File: src/rtl/lq_stq_rot_ctl_pkg.sv
// Shared types for the store-data rotator control stage: size codes, one-hot
// control constants (written [0:3], index 0 = no shift / 8B) and the decode result.
package lq_stq_rot_pkg;

  typedef enum logic [1:0] {
    SZ_1B = 2'b00,
    SZ_2B = 2'b01,
    SZ_4B = 2'b10,
    SZ_8B = 2'b11
  } size_e;

  typedef logic [0:3] oh4_t;

  localparam int   SLOTS_TOTAL = 8;
  localparam oh4_t ROT_NONE    = 4'b1000;
  localparam oh4_t MASK_8B     = 4'b1000;

  typedef struct packed {
    oh4_t rot_sel;
    oh4_t mask;
    logic se_b;
    logic err;
  } dec_t;

  localparam dec_t DEC_RST = '{rot_sel: ROT_NONE, mask: MASK_8B, se_b: 1'b1, err: 1'b0};

  // Slot count of a size code: 1, 2, 4 or 8 byte slices.
  function automatic logic [3:0] size_slots(logic [1:0] sz);
    return 4'd1 << sz;
  endfunction

endpackage

File: src/rtl/lq_stq_rot_ctl_if.sv
// Request/response bundle between the store pipe, this control stage and the rotator array.
interface lq_stq_rot_ctl_if #(
  parameter int DATA_W = 64,
  parameter int ITAG_W = 7
);
  logic              in_val;
  logic              in_rdy;
  logic [1:0]        in_size;
  logic [1:0]        in_offset;
  logic              in_sext;
  logic [ITAG_W-1:0] in_itag;
  logic [DATA_W-1:0] in_data;

  logic              out_val;
  logic              out_rdy;
  logic [0:3]        out_rot_sel;
  logic [0:3]        out_mask;
  logic              out_se_b;
  logic              out_err;
  logic [ITAG_W-1:0] out_itag;
  logic [DATA_W-1:0] out_data;

  modport slave (
    input  in_val, in_size, in_offset, in_sext, in_itag, in_data, out_rdy,
    output in_rdy, out_val, out_rot_sel, out_mask, out_se_b, out_err, out_itag, out_data
  );

  modport master (
    output in_val, in_size, in_offset, in_sext, in_itag, in_data, out_rdy,
    input  in_rdy, out_val, out_rot_sel, out_mask, out_se_b, out_err, out_itag, out_data
  );
endinterface

File: src/rtl/lq_stq_rot_dec.sv
// Combinational size/offset/sign decode into rotator shift select, size mask and sign fill.
module lq_stq_rot_dec
  import lq_stq_rot_pkg::*;
(
  input  logic [1:0] i_size,
  input  logic [1:0] i_offset,
  input  logic       i_sext,
  input  logic [2:0] i_sign,   // operand MSB for 1B/2B/4B: bits 7, 15, 31
  output dec_t       o_dec
);
  logic [3:0] w_span;
  logic       w_legal;
  logic       w_sign;
  oh4_t       w_rot;
  oh4_t       w_mask;

  always_comb begin
    w_span  = {1'b0, i_offset, 1'b0} + size_slots(i_size);
    w_legal = (w_span <= 4'(SLOTS_TOTAL));

    w_sign = 1'b0;
    case (i_size)
      SZ_1B:   w_sign = i_sign[0];
      SZ_2B:   w_sign = i_sign[1];
      SZ_4B:   w_sign = i_sign[2];
      default: w_sign = 1'b0;
    endcase

    w_rot            = '0;
    w_rot[i_offset]  = 1'b1;
    // mask index runs 8B..1B, i.e. the inverted size code
    w_mask           = '0;
    w_mask[~i_size]  = 1'b1;

    o_dec.err     = ~w_legal;
    o_dec.rot_sel = w_legal ? w_rot  : ROT_NONE;
    o_dec.mask    = w_legal ? w_mask : MASK_8B;
    o_dec.se_b    = ~(i_sext & w_sign & (i_size != SZ_8B) & w_legal);
  end
endmodule

File: src/rtl/lq_stq_rot_ctl.sv
// Store-data alignment control: decodes requests and queues them in a 2-entry FIFO
// ahead of the rotator array; counts accepted illegal requests.
module lq_stq_rot_ctl
  import lq_stq_rot_pkg::*;
#(
  parameter int DATA_W    = 64,
  parameter int ITAG_W    = 7,
  parameter int ERR_CNT_W = 8
) (
  input  logic                 clk,
  input  logic                 rst_b,
  input  logic                 flush,
  lq_stq_rot_ctl_if.slave      bus,
  output logic [1:0]           occ,
  output logic [ERR_CNT_W-1:0] err_cnt
);
  typedef struct packed {
    dec_t              dec;
    logic [ITAG_W-1:0] itag;
    logic [DATA_W-1:0] data;
  } entry_t;

  localparam entry_t ENTRY_RST = '{dec: DEC_RST, itag: '0, data: '0};

  entry_t                 r_mem [2];
  logic                   r_wptr;
  logic                   r_rptr;
  logic [1:0]             r_occ;
  logic [ERR_CNT_W-1:0]   r_err_cnt;

  dec_t   w_dec;
  entry_t w_new;
  logic   w_push;
  logic   w_pop;

  lq_stq_rot_dec u_dec (
    .i_size   (bus.in_size),
    .i_offset (bus.in_offset),
    .i_sext   (bus.in_sext),
    .i_sign   ({bus.in_data[31], bus.in_data[15], bus.in_data[7]}),
    .o_dec    (w_dec)
  );

  assign w_new  = '{dec: w_dec, itag: bus.in_itag, data: bus.in_data};
  assign w_push = bus.in_val & bus.in_rdy;
  // a pop coinciding with flush is moot: everything is dropped anyway
  assign w_pop  = bus.out_val & bus.out_rdy & ~flush;

  always_ff @(posedge clk or negedge rst_b) begin
    if (!rst_b) begin
      r_mem[0]  <= ENTRY_RST;
      r_mem[1]  <= ENTRY_RST;
      r_wptr    <= 1'b0;
      r_rptr    <= 1'b0;
      r_occ     <= 2'd0;
      r_err_cnt <= '0;
    end else begin
      if (flush) begin
        r_wptr <= 1'b0;
        r_rptr <= 1'b0;
        r_occ  <= 2'd0;
      end else begin
        if (w_push) begin
          r_mem[r_wptr] <= w_new;
          r_wptr        <= ~r_wptr;
        end
        if (w_pop) r_rptr <= ~r_rptr;
        r_occ <= r_occ + {1'b0, w_push} - {1'b0, w_pop};
      end
      if (w_push && w_new.dec.err && !(&r_err_cnt))
        r_err_cnt <= r_err_cnt + ERR_CNT_W'(1);
    end
  end

  assign bus.in_rdy      = (r_occ != 2'd2) & ~flush;
  assign bus.out_val     = (r_occ != 2'd0);
  assign bus.out_rot_sel = r_mem[r_rptr].dec.rot_sel;
  assign bus.out_mask    = r_mem[r_rptr].dec.mask;
  assign bus.out_se_b    = r_mem[r_rptr].dec.se_b;
  assign bus.out_err     = r_mem[r_rptr].dec.err;
  assign bus.out_itag    = r_mem[r_rptr].itag;
  assign bus.out_data    = r_mem[r_rptr].data;
  assign occ             = r_occ;
  assign err_cnt         = r_err_cnt;
endmodule
File: src/flat_wrapper.sv
// flat-port wrapper written by rule: the top's interface ports become plain ports
module lq_stq_rot_ctl_flat import lq_stq_rot_pkg::*;
#(
  parameter int DATA_W    = 64,
  parameter int ITAG_W    = 7,
  parameter int ERR_CNT_W = 8
)
  (clk, rst_b, flush, occ, err_cnt, bus_in_val, bus_in_size, bus_in_offset, bus_in_sext, bus_in_itag, bus_in_data, bus_out_rdy, bus_in_rdy, bus_out_val, bus_out_rot_sel, bus_out_mask, bus_out_se_b, bus_out_err, bus_out_itag, bus_out_data);
  lq_stq_rot_ctl_if #(.DATA_W(DATA_W), .ITAG_W(ITAG_W)) bus_i ();
  input  logic clk;
  input  logic rst_b;
  input  logic flush;
  output logic [1:0] occ;
  output logic [ERR_CNT_W-1:0] err_cnt;
  input wire logic [$bits(bus_i.in_val)-1:0] bus_in_val;
  input wire logic [$bits(bus_i.in_size)-1:0] bus_in_size;
  input wire logic [$bits(bus_i.in_offset)-1:0] bus_in_offset;
  input wire logic [$bits(bus_i.in_sext)-1:0] bus_in_sext;
  input wire logic [$bits(bus_i.in_itag)-1:0] bus_in_itag;
  input wire logic [$bits(bus_i.in_data)-1:0] bus_in_data;
  input wire logic [$bits(bus_i.out_rdy)-1:0] bus_out_rdy;
  output wire logic [$bits(bus_i.in_rdy)-1:0] bus_in_rdy;
  output wire logic [$bits(bus_i.out_val)-1:0] bus_out_val;
  output wire logic [$bits(bus_i.out_rot_sel)-1:0] bus_out_rot_sel;
  output wire logic [$bits(bus_i.out_mask)-1:0] bus_out_mask;
  output wire logic [$bits(bus_i.out_se_b)-1:0] bus_out_se_b;
  output wire logic [$bits(bus_i.out_err)-1:0] bus_out_err;
  output wire logic [$bits(bus_i.out_itag)-1:0] bus_out_itag;
  output wire logic [$bits(bus_i.out_data)-1:0] bus_out_data;
  assign bus_i.in_val = bus_in_val;
  assign bus_i.in_size = bus_in_size;
  assign bus_i.in_offset = bus_in_offset;
  assign bus_i.in_sext = bus_in_sext;
  assign bus_i.in_itag = bus_in_itag;
  assign bus_i.in_data = bus_in_data;
  assign bus_i.out_rdy = bus_out_rdy;
  assign bus_in_rdy = bus_i.in_rdy;
  assign bus_out_val = bus_i.out_val;
  assign bus_out_rot_sel = bus_i.out_rot_sel;
  assign bus_out_mask = bus_i.out_mask;
  assign bus_out_se_b = bus_i.out_se_b;
  assign bus_out_err = bus_i.out_err;
  assign bus_out_itag = bus_i.out_itag;
  assign bus_out_data = bus_i.out_data;
  lq_stq_rot_ctl #(.DATA_W(DATA_W), .ITAG_W(ITAG_W), .ERR_CNT_W(ERR_CNT_W)) u_core (.clk(clk), .rst_b(rst_b), .flush(flush), .bus(bus_i), .occ(occ), .err_cnt(err_cnt));
endmodule
File: config.mk
export PLATFORM = asap7
export DESIGN_NAME = lq_stq_rot_ctl_flat
export DESIGN_NICKNAME = d
export VERILOG_FILES = /design/src/rtl/lq_stq_rot_ctl_pkg.sv /design/src/rtl/lq_stq_rot_ctl_if.sv /design/src/rtl/lq_stq_rot_dec.sv /design/src/rtl/lq_stq_rot_ctl.sv /design/src/flat_wrapper.sv
export SDC_FILE = /design/constraint.sdc
export NUM_CORES = 1
export LEC_CHECK = 0
export ABC_AREA = 1
export ABC_CLOCK_PERIOD_IN_PS = 190
export BUFFER_PORTS_ARGS = -buffer_cell BUFx4_ASAP7_75t_R
export CAP_MARGIN = 0
export CORE_AREA = 2 2 18.3 18.5
export CORNER = BC
export CTS_CLUSTER_SIZE = 20
export DETAILED_ROUTE_END_ITERATION = 10
export DIE_AREA = 0 0 20.3 20.5
export PLACE_DENSITY = 0.79
export SLEW_MARGIN = 30
export SYNTH_ARGS = -nofsm -noshare
export SYNTH_HDL_FRONTEND = slang
export SYNTH_SLANG_ARGS = --single-unit
File: constraint.sdc
# times in ps, capacitances in fF
create_clock -name clk -period 190 [get_ports clk]
set_input_delay 38 -clock clk [delete_from_list [all_inputs] [get_ports clk]]
set_output_delay 38 -clock clk [all_outputs]
set_load 0.5 [all_outputs]
# --- Yosys cells after proc, flatten, opt, wreduce, memory -nomap -nowiden ---
# Index checks and enable logic that the tools add are counted.
word_totals:
  inputBits: 81
  ff_bits: 174
  out_inout_bits: 93
  elab_cells: 80
op_classes:
  n_lt_le_gt_ge: 8
  bitwise_logic: 17
  shifts: 1
  mux: 18
  eq_ne: 4
  addsub: 4
  reduce_logical: 12
ops:
  columns: ["cell", "n"]
  rows:
  - ["81-bit two-way mux", 4]
  - ["162-bit bitwise mux", 1]
  - ["81-bit demux with 1-bit select", 1]
  - ["8-bit by 1-bit adder with 8-bit output, second input constant", 1]
  - ["4-bit two-way mux", 2]
  - ["8-bit AND reduction", 1]
  - ["1-bit AND", 7]
  - ["3-bit greater-or-equal comparator, second input constant", 2]
  - ["3-bit by 1-bit < comparator with 1-bit output, second input constant", 2]
  - ["1-bit two-way mux", 6]
  - ["2-bit NOT with 3-bit output", 2]
  - ["2-bit nonzero test", 3]
  - ["1-bit logical AND", 5]
  - ["1-bit NOT", 5]
  - ["3-bit by 4-bit adder with 4-bit output", 1]
  - ["1-bit demux with 2-bit select", 2]
  - ["2-bit greater-or-equal comparator, second input constant", 2]
  - ["4-bit <= comparator, second input constant", 1]
  - ["2-bit inequality test, second input constant", 2]
  - ["1-bit NOT with 2-bit output", 2]
  - ["1-bit by 2-bit << shifter with 4-bit output, first input constant", 1]
  - ["1-bit case mux with 3 select lines", 1]
  - ["2-bit by 1-bit adder with 2-bit output", 1]
  - ["2-bit by 1-bit equality test with 1-bit output, second input constant", 1]
  - ["other kinds (8)", 8]

# --- Depth between registers and ports, before layout ---
# Gate-level depths: netlist (run 1).
logic_depth:
  ltp_word: 8
  ltp_mapped: 8
  depth_no_buf: 6

# --- Modules after synthesis ---
# From an unflattened synthesis (run 1), not the netlist that was laid out.
unflattened:
  hier_cells: 817
  hier_area_um2: 126.204
by_module_without_submodules:
  columns: ["module", "n_inst", "cells_per_inst", "area_each_um2", "seq_area_each_um2"]
  rows:
  - ["lq_stq_rot_ctl", 1, 793, 123.872, 65.960]
  - ["lq_stq_rot_dec", 1, 24, 2.333, 0.000]

# --- Least setup slack after synthesis (run 1) ---
# Ideal clock, no wire load.
synth_timing:
  path_type: "reg2reg"
  startpoint: "register u_core.r_occ[1], in the netlist u_core.occ[1]"
  endpoint: "register u_core.r_mem[161] (netlist name)"
  setup_ps: 14.7
  period_less_slack_ps: 189.3
  slack_ps: 0.7
  stages_incl_launch_ff: 8
  path_buffers: 3
  required_time_ps: 175.3
  t_arrival_ps: 174.6
  cell_sequence: "DFFASRHQNx1 INVx3 AOI211x1 BUFx3 NAND2x2 BUFx6f BUFx3 OA21x2"
synth_via:
  elab_chain_cells: 4
synth_lines:
  columns: ["element", "line", "rtl"]
  rows:
  - ["start: declaration", "lq_stq_rot_ctl.sv:28", "logic [1:0] r_occ;"]
  - ["start signal: assignment", "lq_stq_rot_ctl.sv:68", "r_occ <= r_occ + {1'b0, w_push} - {1'b0, w_pop};"]
  - ["2-bit inequality test", "lq_stq_rot_ctl.sv:75", "assign bus.in_rdy = (r_occ != 2'd2) & ~flush;"]
  - ["1-bit AND", "lq_stq_rot_ctl.sv:75", null]
  - ["1-bit AND", "lq_stq_rot_ctl.sv:45", "assign w_push = bus.in_val & bus.in_rdy;"]
  - ["2-bit AND reduction (no line)", null, null]
  - ["end signal: indexed assignment", "lq_stq_rot_ctl.sv:64", "r_mem[r_wptr] <= w_new;"]
  - ["end: declaration", "lq_stq_rot_ctl.sv:25", "entry_t r_mem [2];"]
# Every way passes these cells.
# A chain may end at the register's enable or synchronous reset.

# --- Worst setup path in the final report (run 1) ---
layout_timing:
  startpoint: "register u_core.r_rptr"
  endpoint: "output bus_out_data[33]"
layout_via:
  elab_chain_cells: 4
layout_lines:
  columns: ["element", "line", "rtl"]
  rows:
  - ["start: declaration", "lq_stq_rot_ctl.sv:27", "logic r_rptr;"]
  - ["start signal: assignment", "lq_stq_rot_ctl.sv:67", "if (w_pop) r_rptr <= ~r_rptr;"]
  - ["1-bit NOT with 2-bit output (not written as such)", "lq_stq_rot_ctl.sv:82", "assign bus.out_data = r_mem[r_rptr].data;"]
  - ["81-bit two-way mux (3 in series)", null, null]
  - ["end: declaration", "flat_wrapper.sv:29", "output wire logic [$bits(bus_i.out_data)-1:0] bus_out_data;"]
# Every way passes these cells. The select of a mux whose other input is x is not followed.

==> metrics.csv, run 1 <==
stage;metric;value;unit
die;Die W;20.30;um
detailed_routing;DR vias/cell;6.500;
cells_and_area;most frequent cells in the layout;DFFASRHQNx1 (174), TIEHIx1 (174), OA21x2 (161), BUFx4 (123), INVx1 (98);
detailed_routing;DRC violations left;0;
cells_and_area;Filler cells;1077;
timing;crit share post-route;130.3;%
yosys;synth unique cells;24;
timing;Max Slew Vio Count;0;
critical_path;Reg2Reg Depth;10;
placement;Port-buffer cells;173;
pwr;Pint;3.566;mW
clock_network;Root Buffer;BUFx4;
critical_path;Worst EP required;152;ps
placement;detailed placement HPWL;2.091;mm
global_routing;GRT Util Overall;8.674;%
global_routing;largest net degree at the start of global routing;35;
timing;RSZ-0062 raised after global routing;true;
cells_and_area;share of layout cells above drive strength 1;51.50;%
cells_and_area;final net count;1499;
critical_path;CP max FO;8;
timing;slew margin rel.;70.03;%
pwr;Comb pwr share;37.0;%
clock_network;Inserted Clock Buffers;17;
global_routing;Overflow after GRT;0;
detailed_routing;Vias;10080;
timing;maximum clock rate;4039;MHz
global_routing;first-pass GRT wire length;4.688;mm
cells_and_area;Sequential cell area;65.96;um^2
clock_network;clock sink count;174;
die;# IOs;174;
yosys;register area share after synthesis;51.29;%
die;Rows;60;
cells_and_area;multi-input logic area;61.92;um^2
outcome;failing checks;negative setup slack;
critical_path;RR Endpoint;u_core.r_mem[60];
yosys;Post-Syn Area;128.6;um^2
detailed_routing;Detail Route Antenna Nets;0;
pwr;share of power burned in registers;39.7;%
yosys;post-synthesis cell count;899;
global_routing;vias in the first global route;8859;
critical_path;CP arrival;210;ps
placement;global placer's final weighted congestion;0.5521;
detailed_routing;Wirelength per Cell;2.173;um
timing;Worst Setup Slack, final;-57.57;ps
clock_network;Reg clk slew, reported paths;17;ps
timing;min cycle time layout;247.6;ps
clock_network;H-tree depth;4;
yosys;Yosys Warn Count;1;
pwr;Pwr Density;26700;nW/um^2
clock_network;worst-case clock buffer depth;2;
pwr;clock share of power;23.2;%
critical_path;CP endpoint;bus_out_data[33];
cells_and_area;Layout Cell Area excl Fill;197.6;um^2
yosys;Synth Register Bits;174;
clock_network;CTS tree;built;
critical_path;Setup crit start kind;register;
cells_and_area;Post-Layout Cell Count;1551;
critical_path;CP Class;register to primary output;
placement;Post-DP Area;160.2;um^2
timing;Final Setup Violations;245;
cells_and_area;Layout area overhead;53.70;%
detailed_routing;DR pass1 iterations;3;
critical_path;Crit. End Element;primary output;
cells_and_area;Diodes inserted;0;
min_path;worst hold path class;input pin to register;
timing;Hold Vio Cnt, Final;0;
die;Initial Util;49.00;%
die;Die H;20.50;um
placement;Placed Cells;1372;
critical_path;reg2reg setup slack;-17;ps
outcome;outcome;complete, but fails checks;
die;die area;416.2;um^2
yosys;Mapped Avg Cell Area;0.1430;um^2
timing;Worst Skew;4.580;ps
clock_network;Clock Latency Late Sink;64;ps
pwr;P_leak;130.5;nW
critical_path;crit path launch;u_core.r_rptr;
pwr;sw frac;32.43;%
critical_path;worst r2r src;u_core.occ[1];
detailed_routing;final WL;3.371;mm
die;Core Footprint;262.4;um^2
pwr;Pwr Total;5.278;mW
timing;Tightest Pin Transition;95.91;ps
run;max-cap violations;0;
pwr;NetSw;1.712;mW
pwr;Worst VDD drop;11.47;mV
detailed_routing;initial drt markers;197;
## what timing repair did
item,in CTS,in global routing
endpoints found under the setup margin,92,233
pin swaps,1,10
setup buffers,18,16
gates cloned,8,32
gates resized for setup,99,276
hold buffers,76,0
endpoints found under the hold margin,166,0
## routing by layer
metal	share of wire [%]	vias to the layer above	global-route usage [%]	routed length [um]
M7	0	-	0	0
M6	0	0	0	0
M5	3.6	0	2.226	123
M4	13	109	3.425	424
M3	49	728	16.97	1658
M2	35	5555	20.01	1164
M1	-	3690	-	-
## state kept, by name (all words and copies together) (netlist names)
register and count:
u_core.occ 2, u_core.r_rptr 1, u_core.r_mem 162, u_core.r_wptr 1, u_core.err_cnt 8
## worst min path at each step
stage / startpoint / endpoint / slack (ps) / depth (start not counted)
6_report: bus_in_data[60] / u_core.r_mem[141] / 4 / 3
3_3_place_gp: u_core.r_mem[152] / u_core.r_mem[152] / 40 / 1
5_1_grt: bus_in_data[36] / u_core.r_mem[36] / 1 / 3
3_5_place_dp: u_core.r_mem[71] / u_core.r_mem[71] / 41 / 1
2_1_floorplan: rst_b / u_core.r_mem[153] / 12 / 0
4_1_cts: bus_in_data[48] / u_core.r_mem[129] / 3 / 3
## worst max-delay path, cell delays in order, from the launching register on
cell and delay [ps]:
DFFASRHQNx1 46, BUFx6f 19, BUFx12f 15, BUFx12f 18, NOR2x2 8, AO21x1 19
BUFx4f 13
## power groups by stage
stage          Clock, mW  Sequential (mW)  Combinational (mW)
2_1_floorplan          0             2.00                1.05
3_3_place_gp           0             2.02                1.57
3_5_place_dp           0             2.03                1.58
4_1_cts             1.23             2.01                1.73
5_1_grt             1.28             2.11                2.04
6_report            1.23             2.10                1.95
## cell usage after synthesis (all sizes together)
library cell | instances | share of area [%]
DFFASRHQN | 174 | 51
NAND2 | 172 | 12
OA21 | 161 | 13
INV | 104 | 3.6
NOR2 | 104 | 7.1
AO21 | 85 | 5.8
BUF | 56 | 3.5
AOI21 | 15 | 1.4
XOR2 | 6 | 0.75
AND2 | 5 | 0.34
NOR3 | 5 | 0.62
OAI21 | 5 | 0.45
AND3 | 2 | 0.14
AOI211 | 1 | 0.14
AOI22 | 1 | 0.11
NAND3 | 1 | 0.12
OR5 | 1 | 0.091
TIEHI | 1 | 0.034
## cell type report
cell class                      instances  area share [%]
Inverter                              104           2.361
Sequential cell                       174           33.37
Tie cell                              174           3.851
Clock inverter                         13           1.350
Timing Repair Buffer                  383           24.03
Clock buffer                           19           1.940
Tap cell                              120           1.770
Multi-Input combinational cell        564           31.33
## through the flow
stage	hold slack [ps]	utilization [%]	setup slack, ps	setup TNS, ps
floorplan	12.21	-	0.7363	0
global placement	39.73	61.06	1.173	0
detailed placement	41.31	61.06	-1.780	-13.43
CTS	3.265	68.08	-53.76	-4089
global route	1.008	75.31	-66.17	-6966
finish	4.065	75.31	-57.57	-5497
## cell families after synthesis
kind of cell / count (synthesis) / share of synthesized area, %
AND/OR/NAND/NOR: 290 / 20.18
AO/OA/AOI/OAI: 268 / 20.62
flip-flops: 174 / 51.29
buffers and inverters: 160 / 7.120
XOR/XNOR: 6 / 0.7483
other: 1 / 0.03401
Power figures use the tool's default switching activity.
==> run 2: changes to the inputs <==
BUFFER_PORTS_ARGS = -buffer_cell BUFx2_ASAP7_75t_R   (was -buffer_cell BUFx4_ASAP7_75t_R)
CELL_PAD_IN_SITES_DETAIL_PLACEMENT = 1   (was default)
CELL_PAD_IN_SITES_GLOBAL_PLACEMENT = 2   (was default)
CORE_AREA = 2 2 21.6 21.8   (was 2 2 18.3 18.5)
DIE_AREA = 0 0 23.6 23.8   (was 0 0 20.3 20.5)
PLACE_DENSITY = 0.81   (was 0.79)
==> run 2 against run 1 <==
  * The run still ends with negative setup slack unresolved
  * Core utilization down 24 points
  * Wire length grew 2.7%
  * Total power decreased by 3.9%
  * Clock skew decreased by 0.12 ps
  * Sequential share of layout area increased by 0.77 points
  * First-iteration DRC count down 25%
  * Cell count is 5.5% higher
  * Die area up 35%
  * Worst setup slack gained 4.0 ps
  * Clock power hardly changed
  * Largest power group unchanged
  * Highest routed layer unchanged
==> metrics.csv, run 2 (synthesis results as in run 1) <==
stage;metric;value;unit;change
outcome;outcome;complete, but fails checks;;unchanged
outcome;failing checks;negative setup slack;;unchanged
timing;maximum clock rate;4106;MHz;was 4039 MHz
placement;detailed placement HPWL;2.283;mm;was 2.091 mm
cells_and_area;Layout area overhead;50.23;%;was 53.70%
clock_network;H-tree depth;4;;unchanged
timing;Tightest Pin Transition;76.64;ps;was 95.91 ps
placement;worst slack, placed;-7.900;ps;was -1.780 ps
cells_and_area;Reg with most FFs;u_core.r_mem;;unchanged
cells_and_area;final net count;1561;;was 1499
die;# IOs;174;;unchanged
critical_path;CP Class;register to primary output;;unchanged
pwr;Pwr Density;26270;nW/um^2;was 26700 nW/um^2
clock_network;Reg clk slew, reported paths;13;ps;was 17 ps
detailed_routing;initial drt markers;147;;was 197
timing;TNS Setup;-5109;ps;was -5497 ps
die;Rows;72;;was 60
detailed_routing;Detail Route Antenna Nets;0;;unchanged
detailed_routing;Vias;10080;;about the same
global_routing;first-pass GRT wire length;5.066;mm;was 4.688 mm
clock_network;Root Buffer;BUFx4;;unchanged
placement;global placer's final weighted congestion;0.5398;;was 0.5521
detailed_routing;DRC violations left;0;;unchanged
run;max-cap violations;0;;unchanged
clock_network;worst-case clock buffer depth;2;;unchanged
critical_path;Buf+Inv Stages, Crit Path;4;;unchanged
placement;Post-DP Area;156.4;um^2;was 160.2 um^2
critical_path;Setup crit start kind;register;;unchanged
cells_and_area;multi-input logic area;60.26;um^2;was 61.92 um^2
cells_and_area;Filler cells;2538;;was 1077
timing;crit share post-route;128.2;%;was 130.3%
cells_and_area;Sequential cell area;65.96;um^2;unchanged
timing;Worst Setup Slack, final;-53.56;ps;was -57.57 ps
die;Die H;23.80;um;was 20.50 um
timing;slew margin rel.;76.05;%;was 70.03%
placement;Port-buffer cells;173;;unchanged
cells_and_area;Layout Cell Area excl Fill;193.2;um^2;was 197.6 um^2
critical_path;cell family with most CP delay;buffers and inverters;;unchanged
detailed_routing;final WL;3.462;mm;was 3.371 mm
detailed_routing;Wirelength per Cell;2.115;um;was 2.173 um
cells_and_area;most frequent cells in the layout;BUFx2 (290), DFFASRHQNx1 (174), TIEHIx1 (174), OA21x2 (161), INVx1 (98);;was DFFASRHQNx1 (174), TIEHIx1 (174), OA21x2 (161), BUFx4 (123), INVx1 (98)
die;die area;561.7;um^2;was 416.2 um^2
timing;Worst Skew;4.459;ps;was 4.580 ps
timing;Hold Vio Cnt, Final;0;;unchanged
timing;Max Slew Vio Count;0;;unchanged
critical_path;crit-path max cell delay;43;ps;was 46 ps
critical_path;CP arrival;206;ps;was 210 ps
detailed_routing;DR vias/cell;6.155;;was 6.500
pwr;Pwr Total;5.074;mW;was 5.278 mW
critical_path;Worst EP required;152;ps;about the same
global_routing;Overflow after GRT;0;;unchanged
global_routing;GRT Util Overall;6.991;%;was 8.674%
critical_path;Crit-path slowest cell;DFFASRHQNx1;;unchanged
cells_and_area;number of flip-flops under the largest register name;162;;unchanged
die;Die W;23.60;um;was 20.30 um
critical_path;Crit. End Element;primary output;;unchanged
clock_network;Inserted Clock Buffers;17;;unchanged
cells_and_area;share of layout cells above drive strength 1;51.77;%;was 51.50%
min_path;worst hold path class;input pin to register;;unchanged
critical_path;Most Frequent Cell on Critical Path;BUFx12f;;unchanged
timing;RSZ-0062 raised after global routing;true;;unchanged
critical_path;Critical Path, Cell by Cell;BUFx6f -> BUFx12f -> BUFx12f -> NOR2x2 -> AO21x1 -> BUFx3;;was BUFx6f -> BUFx12f -> BUFx12f -> NOR2x2 -> AO21x1 -> BUFx4f
pwr;Worst VDD drop;7.869;mV;was 11.47 mV
die;Initial Util;33.84;%;was 49.00%
timing;Final Setup Violations;235;;was 245
global_routing;largest net degree at the start of global routing;47;;was 35
cells_and_area;final core occ;50.84;%;was 75.31%
global_routing;vias in the first global route;9623;;was 8859
cells_and_area;Diodes inserted;0;;unchanged
timing;min cycle time layout;243.6;ps;was 247.6 ps
die;Core Footprint;380.0;um^2;was 262.4 um^2
clock_network;clock sink count;174;;unchanged
cells_and_area;commonest non-fill, non-tap cell in the layout;BUFx2;;
clock_network;Clock Latency Late Sink;65;ps;was 64 ps
pwr;P_leak;122.5;nW;was 130.5 nW
critical_path;CP max FO;8;;unchanged
clock_network;CTS tree;built;;unchanged
detailed_routing;DR pass1 iterations;4;;was 3
[run 2: cell types whose count changed in the layout (fill, tap and decap cells not counted), sizes merged]
cell	before	now
INV	111	115
CKINVDC	6	0
BUF	402	466
[run 2: path summary, 6_finish.rpt]
path	cells past startpoint	start	end	slack (ps)
hold / removal	4	bus_in_val	u_core.r_wptr	4
setup / recovery	6	u_core.r_rptr	bus_out_data[21]	-54
hold reg to reg	1	u_core.r_mem[152]	u_core.r_mem[152]	40
max in group asynchronous	3	rst_b	u_core.r_mem[153]	140
setup reg to reg	9	u_core.occ[1]	u_core.r_mem[82]	-15
min in group asynchronous	3	rst_b	u_core.r_mem[150]	7
[run 2: per-stage QoR]
step / instances / hold WS, ps
after floorplan: 1072 / 12.21
after global placement: 1397 / 39.84
after detailed placement: 1397 / 40.02
after CTS: 1595 / 0.4817
after global routing: 1637 / 0.009659
final: 1637 / 3.907
[run 2: repair_timing]
action                     CTS  global route
gates resized for setup     73           222
setup buffers               14            18
cloned                       9            23
setup endpoints to repair  206           208
hold endpoints to repair   158             1
hold buffers               143             1
pin swaps                    1             3
[run 2: layout make-up]
cell class | count | area share (%)
clock inverters | 11 | 0.5057
inverters | 104 | 2.415
repair buffers | 445 | 23.49
tie cells | 174 | 3.940
well taps | 144 | 2.174
multi-input cells | 564 | 31.19
flip-flops and latches | 174 | 34.14
clock buffers | 21 | 2.136
[run 2: worst reg2reg max path, stage by stage, from the launching register on]
cell	delay (ps)
DFFASRHQNx1	44
BUFx3	18
INVx3	6
AOI211x1	15
BUFx6f	18
NAND2x2	19
BUFx6f	23
BUFx6f	16
BUFx12f	12
OA21x2	19
[run 2: per-layer routing]
layer  GRT usage (%)  wire [um]
M7                 0          0
M3             13.58       1660
M5             2.120        129
M6                 0          0
M2             15.52       1365
M4             3.068        306
[run 2: power by group]
| part | switching, mW | internal (mW) | total (mW) |
|---|---|---|---|
| Clock | 0.567 | 0.639 | 1.21 |
| Combinational | 0.703 | 1.10 | 1.80 |
| Sequential | 0.344 | 1.72 | 2.06 |
| Total | 1.61 | 3.46 | 5.07 |
==> run 3: changes to the inputs <==
ABC_AREA = default   (was 1)
CAP_MARGIN = 20   (was 0)
CORE_AREA = 2 2 21.8 22   (was 2 2 21.6 21.8)
DIE_AREA = 0 0 23.8 24   (was 0 0 23.6 23.8)
PLACE_DENSITY = 0.8   (was 0.81)
==> run 3 against run 2 <==
  * The run still ends with negative setup slack unresolved
  * First-iteration DRC count rose by 36%
  * Critical path depth down 1
  * Sequential power shrank 6%
  * Final area shrank 4.7%
  * Non-clock buffer count rose by 1
==> metrics.csv, run 3 <==
stage;metric;value;unit;change
clock_network;CTS tree;built;;unchanged
timing;Worst Skew;4.735;ps;was 4.459 ps
min_path;hold depth;4;;unchanged
detailed_routing;Wirelength per Cell;2.372;um;was 2.115 um
global_routing;first-pass GRT wire length;5.613;mm;was 5.066 mm
yosys;Mapped Avg Cell Area;0.1448;um^2;was 0.1430 um^2
min_path;worst hold path class;input pin to register;;unchanged
pwr;Worst VDD drop;7.604;mV;was 7.869 mV
critical_path;worst r2r src;u_core.occ[1];;unchanged
timing;Worst Setup Slack, final;-53.10;ps;was -53.56 ps
clock_network;worst-case clock buffer depth;2;;unchanged
yosys;ys flop type;DFFASRHQNx1;;unchanged
yosys;synth unique cells;31;;was 24
critical_path;Setup crit start kind;register;;unchanged
placement;detailed placement HPWL;2.536;mm;was 2.283 mm
pwr;Pwr Density;26480;nW/um^2;was 26270 nW/um^2
placement;Post-DP Area;158.5;um^2;was 156.4 um^2
timing;crit share post-route;127.9;%;was 128.2%
die;die area;571.2;um^2;was 561.7 um^2
timing;Max Slew Vio Count;0;;unchanged
detailed_routing;DR vias/cell;6.636;;was 6.155
detailed_routing;Vias;10780;;was 10.08k
die;Rows;73;;was 72
outcome;outcome;complete, but fails checks;;unchanged
yosys;Post-Syn Area;130.7;um^2;was 128.6 um^2
detailed_routing;final WL;3.855;mm;was 3.462 mm
critical_path;CP max FO;13;;was 8
critical_path;Worst EP required;152;ps;about the same
min_path;hold wc startpoint;bus_in_sext;;was bus_in_val
timing;final hold slack;6.351;ps;was 3.907 ps
clock_network;Reg clk slew, reported paths;13;ps;about the same
cells_and_area;commonest non-fill, non-tap cell in the layout;BUFx2;;unchanged
yosys;count leader, synth;DFFASRHQNx1;;unchanged
cells_and_area;most frequent cells in the layout;BUFx2 (303), DFFASRHQNx1 (174), TIEHIx1 (174), OA21x2 (161), INVx1 (100);;was BUFx2 (290), DFFASRHQNx1 (174), TIEHIx1 (174), OA21x2 (161), INVx1 (98)
global_routing;Overflow after GRT;0;;unchanged
timing;Tightest Pin Transition;82.50;ps;was 76.64 ps
timing;slew margin rel.;74.22;%;was 76.05%
clock_network;Root Buffer;BUFx4;;unchanged
detailed_routing;DR pass1 iterations;4;;unchanged
outcome;failing checks;negative setup slack;;unchanged
cells_and_area;final net count;1549;;was 1561
cells_and_area;Post-Layout Cell Count;1625;;was 1637
run;max-cap violations;0;;unchanged
min_path;Worst Hold End;u_core.r_mem[72];;was u_core.r_wptr
timing;Final Setup Violations;166;;was 235
yosys;Synth Register Bits;174;;unchanged
cells_and_area;Layout area overhead;40.97;%;was 50.23%
yosys;register area share after synthesis;50.49;%;was 51.29%
placement;Placed Cells;1399;;was 1397
die;Initial Util;33.63;%;was 33.84%
critical_path;Crit. End Element;primary output;;unchanged
global_routing;largest net degree at the start of global routing;39;;was 47
detailed_routing;initial drt markers;200;;was 147
placement;global placer's final weighted congestion;0.5463;;was 0.5398
yosys;Post-synth ARST share;100.0;%;unchanged
global_routing;vias in the first global route;10090;;was 9623
detailed_routing;DRC violations left;0;;unchanged
die;Die W;23.80;um;was 23.60 um
yosys;Yosys Warn Count;1;;unchanged
critical_path;Crit-path slowest cell;DFFASRHQNx1;;unchanged
critical_path;CP arrival;205;ps;was 206 ps
critical_path;crit-path max cell delay;48;ps;was 43 ps
yosys;post-synthesis cell count;902;;was 899
timing;maximum clock rate;4114;MHz;was 4106 MHz
critical_path;reg2reg setup slack;-20;ps;was -15 ps
die;Core Footprint;388.5;um^2;was 380.0 um^2
yosys;top-area cell type share of the netlist area;50.49;%;was 51.29%
yosys;area leader, netlist;DFFASRHQNx1;;unchanged
timing;min cycle time layout;243.1;ps;was 243.6 ps
critical_path;CP Class;register to primary output;;unchanged
global_routing;GRT Util Overall;7.679;%;was 6.991%
pwr;P_leak;97.81;nW;was 122.5 nW
clock_network;clock sink count;174;;unchanged
detailed_routing;Detail Route Antenna Nets;0;;unchanged
timing;RSZ-0062 raised after global routing;true;;unchanged
cells_and_area;Reg with most FFs;u_core.r_mem;;unchanged
cells_and_area;Layout Cell Area excl Fill;184.2;um^2;was 193.2 um^2
clock_network;H-tree depth;4;;unchanged
critical_path;Critical Path, Cell by Cell;BUFx6f -> BUFx12f -> NAND2x1 -> OA21x2 -> BUFx2;;was BUFx6f -> BUFx12f -> BUFx12f -> NOR2x2 -> AO21x1 -> BUFx3
yosys;synth cell count leaders;DFFASRHQNx1 (174), OA21x2 (161), INVx1 (101), NAND2x1 (87), OR3x1 (85);;was DFFASRHQNx1 (174), NAND2x1 (170), OA21x2 (161), NOR2x1 (104), INVx1 (102)
placement;worst slack, placed;4.146;ps;was -7.900 ps
clock_network;Clock Latency Late Sink;65;ps;about the same
cells_and_area;share of layout cells above drive strength 1;46.38;%;was 51.77%
critical_path;Reg2Reg Depth;7;;was 9
die;Die H;24;um;was 23.80 um
placement;Port-buffer cells;173;;unchanged
timing;Hold Vio Cnt, Final;0;;unchanged
critical_path;RR Endpoint;u_core.err_cnt[3];;was u_core.r_mem[82]
yosys;leading post-synthesis cells by cell area;DFFASRHQNx1 (50%), OA21x2 (13%), AOI21x1 (7.2%), NAND2x1 (5.8%), OR3x1 (5.7%);;was DFFASRHQNx1 (51%), OA21x2 (13%), NAND2x1 (12%), NOR2x1 (7.1%), AO21x1 (5.8%)
die;# IOs;174;;unchanged
cells_and_area;number of flip-flops under the largest register name;162;;unchanged
clock_network;Inserted Clock Buffers;17;;unchanged
cells_and_area;Diodes inserted;0;;unchanged
-- run 3: changes by cell type after synthesis, sizes merged, moves of 3 or more --
cell and delta:
AND3 +6, XNOR2 +4, NAND2 -85, NOR2 -99
OA211 +5, OR3 +85, OAI21 +3, NOR3 -4
AO21 -7, BUF +19, AOI21 +66, XOR2 -6
OR4 +7
-- run 3: cells by family after synthesis --
logic type      count (synthesis)  share of synthesized area [%]
compound gates                338                          26.92
simple gates                  206                          14.02
buf+inv                       178                          7.957
flops                         174                          50.49
xor+xnor                        4                         0.4910
fa+ha+maj                       1                         0.1004
other cells                     1                        0.03348
-- run 3: report_power, final --
part	leakage [nW]	internal [mW]	switching, mW
Sequential	20.6	1.71	0.224
Combinational	72.6	0.989	0.746
Clock	4.58	0.688	0.520
Total	97.8	3.39	1.49
-- run 3: worst max-delay path by stage --
stage | startpoint | endpoint | slack (ps)
3_3_place_gp | flush | u_core.r_mem[155] | 5
2_1_floorplan | u_core.occ[1] | u_core.err_cnt[7] | 6
6_report | u_core.r_rptr | bus_out_data[9] | -53
4_1_cts | u_core.r_rptr | bus_out_data[7] | -56
3_5_place_dp | flush | u_core.r_mem[153] | 4
5_1_grt | u_core.r_rptr | bus_out_itag[3] | -64
-- run 3: per-layer routing --
layer,GRT usage (%),wire length (um),vias up
M7,0,0,-
M6,0,0,0
M1,-,-,3969
M3,15.12,1858,573
M4,2.888,346,124
M5,2.429,138,0
M2,17.17,1512,6117
-- run 3: cell type report --
cell class              instances  area, um^2
fillers                      2568       204.3
clock buffers                  26       4.709
tie cells                     174       7.611
well taps                     146       4.257
repair buffers                446       40.71
inverters                     103       4.564
multi-input cells             552       56.06
flip-flops and latches        174       65.96
clock inverters                 4      0.3062
-- run 3: per-stage QoR --
stage	utilization (%)	total power [mW]	TNS, ps
after floorplan	-	3.014	0
after global placement	40.81	3.479	0
after detailed placement	40.81	3.495	0
after CTS	45.82	4.836	-4397
after global routing	47.41	5.051	-6508
final	47.41	4.876	-4984
-- run 3: what timing repair did --
action,CTS,global route
hold endpoints to repair,129,0
gates cloned,3,17
gates resized for setup,54,72
hold buffers,148,0
pin swaps,23,42
endpoints found under the setup margin,88,243
setup buffers,10,22
-- run 3: worst max-delay path: cells and delay by family (launching register included) --
kind            cells  cell delay [ps]
compound gates      1               18
simple gates        1               13
buf+inv             3               53
flops               1               48
